==> config.mk <==
export PLATFORM = ihp-sg13g2
export DESIGN_NAME = fp_add_arbiter
export DESIGN_NICKNAME = d
export VERILOG_FILES = /design/src/rtl/fp_add_arbiter.sv
export SDC_FILE = /design/constraint.sdc
export NUM_CORES = 1
export LEC_CHECK = 0
export BUFFER_PORTS_ARGS = -buffer_cell sg13g2_buf_2
export CAP_MARGIN = 5
export CORE_MARGIN = 25
export CORE_UTILIZATION = 35
export DETAILED_ROUTE_END_ITERATION = 16
export MAX_ROUTING_LAYER = Metal4
export PLACE_DENSITY_LB_ADDON = 0.08
export SLEW_MARGIN = 25
export SYNTH_ARGS = -nofsm -noshare
export SYNTH_HDL_FRONTEND = slang
export SYNTH_SLANG_ARGS = --single-unit
==> constraint.sdc <==
create_clock -name clk -period 3.9 [get_ports clk]
set_clock_uncertainty 0.2 [all_clocks]
set_input_delay 0.195 -clock clk [delete_from_list [all_inputs] [get_ports clk]]
set_output_delay 0.195 -clock clk [all_outputs]
set_load 0.05 [all_outputs]
==> src/rtl/fp_add_arbiter.sv <==
// Two-requester round-robin front end for a shared multi-cycle FP adder.
// Operations with a zero operand bypass the adder; results wait in RESP for the consumer.
module fp_add_arbiter #(
    parameter int unsigned ADD_LAT = 3,
    parameter logic [5:0]  ADDF    = 6'b010111
) (
    input  logic        clk,
    input  logic        reset,
    input  logic        req0_valid,
    input  logic        req1_valid,
    output logic        req0_ready,
    output logic        req1_ready,
    input  logic [31:0] req0_a,
    input  logic [31:0] req0_b,
    input  logic [31:0] req1_a,
    input  logic [31:0] req1_b,
    output logic [31:0] fpa_number1,
    output logic [31:0] fpa_number2,
    output logic [5:0]  fpa_opcode,
    input  logic [31:0] fpa_sum,
    output logic        rsp_valid,
    input  logic        rsp_ready,
    output logic        rsp_id,
    output logic [31:0] rsp_data,
    output logic        busy
);

    typedef enum logic [1:0] {IDLE, WAIT, RESP} state_t;

    localparam logic [3:0] LAT = 4'(ADD_LAT);

    state_t      state_q, state_d;
    logic [3:0]  cnt_q, cnt_d;
    logic        last_grant_q, last_grant_d;
    logic [31:0] op_a_q, op_a_d;
    logic [31:0] op_b_q, op_b_d;
    logic [31:0] rsp_data_q, rsp_data_d;
    logic        rsp_id_q, rsp_id_d;

    logic        in_idle;
    logic        handshake;
    logic        gnt_id;
    logic [31:0] sel_a;
    logic [31:0] sel_b;

    // Grant is gated by reset so ready drops immediately even though IDLE is the reset state.
    assign in_idle    = (state_q == IDLE) && !reset;
    assign req0_ready = in_idle && req0_valid && (!req1_valid || last_grant_q);
    assign req1_ready = in_idle && req1_valid && (!req0_valid || !last_grant_q);

    assign handshake = (req0_valid && req0_ready) || (req1_valid && req1_ready);
    assign gnt_id    = req1_ready;
    assign sel_a     = gnt_id ? req1_a : req0_a;
    assign sel_b     = gnt_id ? req1_b : req0_b;

    assign fpa_number1 = (state_q == WAIT) ? op_a_q : '0;
    assign fpa_number2 = (state_q == WAIT) ? op_b_q : '0;
    assign fpa_opcode  = (state_q == WAIT) ? ADDF : '0;
    assign rsp_valid   = (state_q == RESP);
    assign busy        = (state_q != IDLE);
    assign rsp_data    = rsp_data_q;
    assign rsp_id      = rsp_id_q;

    always_comb begin
        state_d      = state_q;
        cnt_d        = cnt_q;
        last_grant_d = last_grant_q;
        op_a_d       = op_a_q;
        op_b_d       = op_b_q;
        rsp_data_d   = rsp_data_q;
        rsp_id_d     = rsp_id_q;
        case (state_q)
            IDLE: begin
                if (handshake) begin
                    last_grant_d = gnt_id;
                    rsp_id_d     = gnt_id;
                    op_a_d       = sel_a;
                    op_b_d       = sel_b;
                    // Signed zeros count as zero; when both are zero the A operand is returned.
                    if (sel_a[30:0] == '0 || sel_b[30:0] == '0) begin
                        rsp_data_d = (sel_b[30:0] == '0) ? sel_a : sel_b;
                        state_d    = RESP;
                    end else begin
                        cnt_d   = 4'd1;
                        state_d = WAIT;
                    end
                end
            end
            WAIT: begin
                cnt_d = cnt_q + 4'd1;
                if (cnt_q == LAT) begin
                    rsp_data_d = fpa_sum;
                    cnt_d      = '0;
                    state_d    = RESP;
                end
            end
            RESP: begin
                if (rsp_ready) begin
                    state_d = IDLE;
                end
            end
            default: state_d = IDLE;
        endcase
    end

    always_ff @(posedge clk or posedge reset) begin
        if (reset) begin
            state_q      <= IDLE;
            cnt_q        <= '0;
            last_grant_q <= 1'b1;
            op_a_q       <= '0;
            op_b_q       <= '0;
            rsp_data_q   <= '0;
            rsp_id_q     <= 1'b0;
        end else begin
            state_q      <= state_d;
            cnt_q        <= cnt_d;
            last_grant_q <= last_grant_d;
            op_a_q       <= op_a_d;
            op_b_q       <= op_b_d;
            rsp_data_q   <= rsp_data_d;
            rsp_id_q     <= rsp_id_d;
        end
    end

endmodule

==> results.json, run 1 <==
{
  "crit_fanout": 8,
  "totalWireLength_mm": 43.8,
  "totalPowerFinal_w": 0.00660,
  "yosysTopAreaCell": "dfrbpq_1",
  "peakVddDrop_uv": 3660,
  "critPathKind": "in -> reg",
  "fp.dieW_um": 231,
  "whs_ns": 0.0169,
  "clkLatencyLatePin_ns": 0.30,
  "vias": 7505,
  "synth_seq_cells": 104,
  "p_leak_nw": 1020,
  "synth-seq-area-share_pct": 44.5,
  "ys.flop_type": "dfrbpq_1",
  "dr.pass1.iters": 4,
  "cp-start-kind": "primary input",
  "wire_per_inst_um": 34.0,
  "critPathBufInv": 6,
  "hold_viol_final": 0,
  "holdCritStartpoint": "req0_a[28]",
  "slew_headroom_pct": 71.2,
  "synthTopCellsByArea": "dfrbpq_1 (44%), a21oi_1 (10%), and2_1 (10%), mux2_1 (5.4%), nand2_1 (4.4%)",
  "power_density_nw_per_um2": 371,
  "first_global_vias": 8095,
  "drive_above_1_share_pct": 22.3,
  "initial_core_util_pct": 35.8,
  "clk_pin_slew_ns": 0.03,
  "place_ws_ns": 1.24,
  "diodes": 0,
  "synthDistinctLibCells": 27,
  "die_area_um2": 53300,
  "timing.rr.start": "state_q[1]",
  "critPathTopFamily": "buffers and inverters",
  "htreeDepth": 4,
  "drtIter0Drc": 494,
  "tns_ns": 0,
  "worst_slack_ns": 0.956,
  "final_util_pct": 55.7,
  "crit_path_top_delay_cell": "dlygate4sd3_1",
  "cp.required_ns": 3.89,
  "fp.dieH_um": 231,
  "layout_commonest_cell": "buf_2",
  "io_buffers": 269,
  "cap_viol_max_count": 0,
  "grt_pass1_wl_mm": 63.5,
  "yosysTopAreaCellShare_pct": 44.5,
  "cts-root-buf": "buf_8",
  "clock_path_buffers": 2,
  "crit_chain": "dlygate4sd3_1 > buf_2 > nor4_1 > and3_1 > nand4_1 > a21oi_1 > buf_1 > buf_1 > buf_1 > nand2_1 > a221oi_1 > dlygate4sd3_1 > mux2_1",
  "period_share_pct": 75.5,
  "max_freq_mhz": 340,
  "io_pins": 272,
  "drv_fanout": 1,
  "cts_buffers": 17,
  "grt_max_degree": 17,
  "syn_area_um2": 11500,
  "rows": 47,
  "n_tap_cell": 0,
  "setup_violations": 0,
  "dpl.hpwl_mm": 34.7,
  "drtAntennaViolNets": 0,
  "end_kind": "register",
  "nets": 1449,
  "fin_crit_ns": 2.94,
  "synth_warnings": 1,
  "cts_tree": "done",
  "drc": 0,
  "avgSynthCellArea_um2": 14.7,
  "gr-total-overflow": 0,
  "coreArea_um2": 32000,
  "cts.sinks": 104,
  "avgViaCountPerCell": 5.82,
  "antenna_found_initial": 0,
  "arrival_ns": 2.93,
  "syn_inst": 781,
  "routabilityCongestion": 0.732,
  "layout_common_cells": "buf_2 (270), dlygate4sd3_1 (184), a21oi_1 (130)",
  "crit_path_start": "req0_b[6]",
  "grt_usage_pct": 14.8,
  "worst_pin_slew_ns": 0.723,
  "violations": "fanout limit",
  "cpMostUsedCell": "buf_1",
  "rsz0062_at_grt": "false",
  "max_stage_delay_ns": 0.42,
  "outcome": "finished with violations",
  "area_growth_pct": 55.6,
  "hp-class": "in -> reg",
  "drv_slew": 0
}
## sequential cells by signal, indices dropped and copies added (netlist names)
name	flops
cnt_q	4
last_grant_q	1
op_a_q	32
op_b_q	32
rsp_data	32
rsp_id	1
state_q	2
## cells by family (layout without fill, tap and decap cells)
family | Yosys count | in the layout | synth area share (%)
AND/OR/NAND/NOR | 338 | 338 | 25.7
other | 1 | 2 | 0.0634
multiplexers | 34 | 34 | 5.39
flip-flops | 104 | 104 | 44.5
AO/OA/AOI/OAI | 203 | 203 | 17.7
buffers and inverters | 101 | 609 | 6.64
## worst reg2reg max path: cells and delay by family, from the launching register on
family	cells	stage delay [ns]
AOI/OAI and AO/OA	2	0.25
and+or+nand+nor	4	0.61
DFF	1	0.24
buffers and inverters	5	1.29
muxes	1	0.09
## worst paths after layout
kind | to | slack [ns] | cells after the start
max in group asynchronous | rsp_data[9] | 2.45 | 6
worst max-delay path | rsp_data[9] | 0.96 | 13
worst min register to register | rsp_data[13] | 0.12 | 1
worst max register to register | rsp_data[9] | 1.11 | 12
min in group asynchronous | op_a_q[2] | 0.06 | 2
worst min-delay path | rsp_data[28] | 0.02 | 4
## metrics by stage
step                instance area, um2  std cells
floorplan                        11500        782
CTS                              17800       1290
finish                           17800       1290
global placement                 14000       1081
detailed placement               14000       1081
global route                     17800       1290
## power by group
part	switching, W	internal (W)
combinational	0.00180	0.00150
clock	0.000334	0.000621
sequential	0.000187	0.00216
total	0.00232	0.00428
## Yosys cell counts, types with 2 or more instances
cell	instances
nor2_1	41
o21ai_1	38
dfrbpq_1	104
buf_4	5
buf_1	45
nor3_1	12
nand4_1	5
nor4_1	27
buf_8	3
or3_1	2
nand2_1	69
nand2b_1	9
and2_1	128
or2_1	34
inv_1	40
nand3_1	6
mux2_1	34
buf_2	8
a21oi_1	130
a221oi_1	33
nor2b_1	2
## metal layers
metal | routed length [um] | track usage (%) | share of wire, %
Metal4 | 1610 | 0.410 | 3.7
Metal5 | 0 | - | 0
Metal2 | 22000 | 26.0 | 50
Metal3 | 20200 | 17.3 | 46
## layout make-up
class / instances / area [um2]
clock buffer: 17 / 749
clock inverter: 8 / 43.5
fill: 1838 / 14200
inverter: 40 / 218
multi-input combinational: 575 / 5590
sequential: 104 / 5090
tie: 2 / 14.5
timing repair buffer: 544 / 6110
## repair_timing
action	in CTS	in global routing
setup buffers	0	0
endpoints found under the hold margin	98	0
gates resized for setup	0	0
setup endpoints to repair	0	0
hold buffers	184	0
(Power assumes the default switching activity.)
==> run 2: changes to the inputs <==
ABC_AREA = 1   (was not set)
clock period = 2.85 ns   (was 3.9 ns; I/O delays follow)
==> results.json, run 2 <==
{
  "outcome": "finished with violations",
  "violations": "hold timing, fanout limit",
  "yosysTopAreaCellShare_pct": 44.0,
  "diodes": 0,
  "yosysTopAreaCell": "dfrbpq_1",
  "num-fill-cells": 1914,
  "max_freq_mhz": 381,
  "synthMostInstantiatedCell": "nand2_1",
  "synth_compound_area_share_pct": 15.0,
  "p_leak_nw": 1050,
  "cp.required_ns": 2.82,
  "drive_above_1_share_pct": 22.3,
  "cts_buffers": 17,
  "cts.sinks": 104,
  "setup_violations": 0,
  "arrival_ns": 2.60,
  "rows": 47,
  "wire_per_inst_um": 30.8,
  "dr.pass1.iters": 4,
  "fp.dieH_um": 232,
  "slew_headroom_pct": 84.3,
  "synthTopCellsByArea": "dfrbpq_1 (44%), nand2_1 (14%), o21ai_1 (12%), nand2b_1 (5.4%), nor2b_1 (4.9%)",
  "antenna_found_initial": 0,
  "drtIter0Drc": 420,
  "r2r_slack_ns": 0.28,
  "first_global_vias": 7670,
  "io_pins": 272,
  "clk_pin_slew_ns": 0.03,
  "synthDistinctLibCells": 23,
  "hold_viol_final": 2,
  "clock_path_buffers": 2,
  "crit_path_top_delay_cell": "dlygate4sd3_1",
  "rsz0062_at_grt": "false",
  "layout_common_cells": "buf_2 (275), nand2_1 (221), o21ai_1 (148)",
  "synth-seq-area-share_pct": 44.0,
  "critPathKind": "in -> reg",
  "muxShareOfSynthArea_pct": 0,
  "syn_inst": 868,
  "peakVddDrop_uv": 12400,
  "avgSynthCellArea_um2": 13.3,
  "clkLatencyLatePin_ns": 0.30,
  "period_share_pct": 92.2,
  "power_density_nw_per_um2": 462,
  "synth-simple-area-share_pct": 32.5,
  "syn_area_um2": 11600,
  "whs_ns": -0.0103,
  "coreArea_um2": 32100,
  "wl_metal4_mm": 1.91,
  "drv_fanout": 1,
  "crit_chain": "dlygate4sd3_1 > buf_2 > inv_1 > a21oi_1 > nand2_2 > buf_4 > buf_1 > buf_1 > nand2b_1 > o21ai_1 > nand2_1 > nor2_1 > nand2_1 > nor2_1 > nand2_1 > nand3_1 > nand2_1 > buf_4 > buf_1 > o21ai_1",
  "cp-start-kind": "primary input",
  "ys.flop_type": "dfrbpq_1",
  "metal2_length_mm": 21.9,
  "tns_ns": 0,
  "finalNonFillerCells": 1358,
  "fin_crit_ns": 2.63,
  "grt_pass1_wl_mm": 59.6,
  "initial_core_util_pct": 36.0,
  "grt_usage_pct": 14.0,
  "timing.rr.start": "state_q[1]",
  "synth_comb_area_leader": "simple AND/OR/NAND/NOR gates",
  "htreeDepth": 4,
  "crit_fanout": 8,
  "metal3WireLength_mm": 18.0,
  "ys_top_cells_by_count": "nand2_1 (221), o21ai_1 (148), dfrbpq_1 (104)",
  "cts_tree": "done",
  "dpl.hpwl_mm": 34.8,
  "area_growth_pct": 49.8,
  "grt_max_degree": 17,
  "n_tap_cell": 0,
  "cpMostUsedCell": "nand2_1",
  "synth_seq_cells": 104,
  "yosys.area_share.xor_xnor_pct": 0,
  "drv_slew": 0,
  "gr-total-overflow": 0,
  "dp.cells": 1186,
  "cts-root-buf": "buf_8",
  "die_area_um2": 53700,
  "reg2reg_to": "rsp_data[17]",
  "end_kind": "register",
  "routabilityCongestion": 0.725,
  "drtAntennaViolNets": 0,
  "synth_warnings": 1,
  "reg2reg_depth": 18,
  "hp-class": "in -> async",
  "drc": 0,
  "vias": 7501,
  "worst_pin_slew_ns": 0.394,
  "io_buffers": 269,
  "max_stage_delay_ns": 0.38,
  "fp.dieW_um": 232,
  "totalWireLength_mm": 41.9,
  "layout_commonest_cell": "buf_2",
  "avgViaCountPerCell": 5.52,
  "nets": 1517,
  "cap_viol_max_count": 0
}
run 2: cell count changes after synthesis, moves of 26 or more:
| cell | change |
|---|---|
| nand2_1 | +152 |
| and2_1 | -127 |
| o21ai_1 | +110 |
| a21oi_1 | -95 |
| nor2b_1 | +61 |
| nand2b_1 | +60 |
| mux2_1 | -34 |
| or2_1 | -34 |
| a221oi_1 | -33 |
| nand3_1 | +29 |
| nor4_1 | -27 |
| nand3b_1 | +26 |
run 2: metal layers:
metal,up-vias,share of wire (%),track usage [%]
Metal1,3832,-,-
Metal2,3483,52,25.4
Metal3,186,43,15.6
Metal4,0,4.6,0.553
Metal5,-,0,-
run 2: critical path: cells and delay by family:
kind,cells,cell delay [ns]
AOI/OAI and AO/OA,3,0.31
buffers and inverters,8,1.25
and+or+nand+nor,9,0.88
run 2: cell type report:
cell class                 instances  area (um2)  area share, %
timing repair buffer             529        5630           32.5
multi-input combinational        642        5500           31.7
clock inverter                     8        43.5          0.251
inverter                          56         308           1.78
sequential                       104        5090           29.4
clock buffer                      17         749           4.32
tie                                2        14.5         0.0837
run 2: how the worst max path moves through the flow:
stage          startpoint           end  slack [ns]  depth (start not counted)
2_1_floorplan       reset      cnt_q[0]        0.51                          1
3_3_place_gp   state_q[1]  rsp_data[17]        0.24                         16
3_5_place_dp   state_q[1]  rsp_data[17]        0.12                         16
4_1_cts        state_q[1]  rsp_data[17]        0.13                         16
5_1_grt        req1_valid  rsp_data[17]        0.02                         20
6_report       req1_valid  rsp_data[17]        0.22                         20
run 2: power breakdown:
part,switching [W],total (W),internal (W)
logic,0.00230,0.00353,0.00123
registers,0.000230,0.00318,0.00295
clock network,0.000443,0.00129,0.000849
run 2: logic make-up after synthesis:
kind of cell / after synthesis
AND/OR/NAND/NOR: 452
AO/OA/AOI/OAI: 190
flip-flops: 104
buffers and inverters: 121
other: 1
run 2: repair_timing:
action / 4_1_cts / 5_1_grt
gates resized for setup: 0 / 2
endpoints found under the setup margin: 0 / 30
hold endpoints to repair: 86 / 2
setup buffers: 0 / 10
hold buffers: 135 / 2
run 2: metrics by stage:
step	instance area (um2)	setup slack (ns)	power, W	utilization (%)
floorplan	11600	0.511	0.00545	-
global placement	14200	0.235	0.00651	44.2
detailed placement	14200	0.121	0.00651	44.2
CTS	17200	0.126	0.00801	53.5
global route	17300	0.0204	0.00843	53.9
finish	17300	0.222	0.00801	53.9
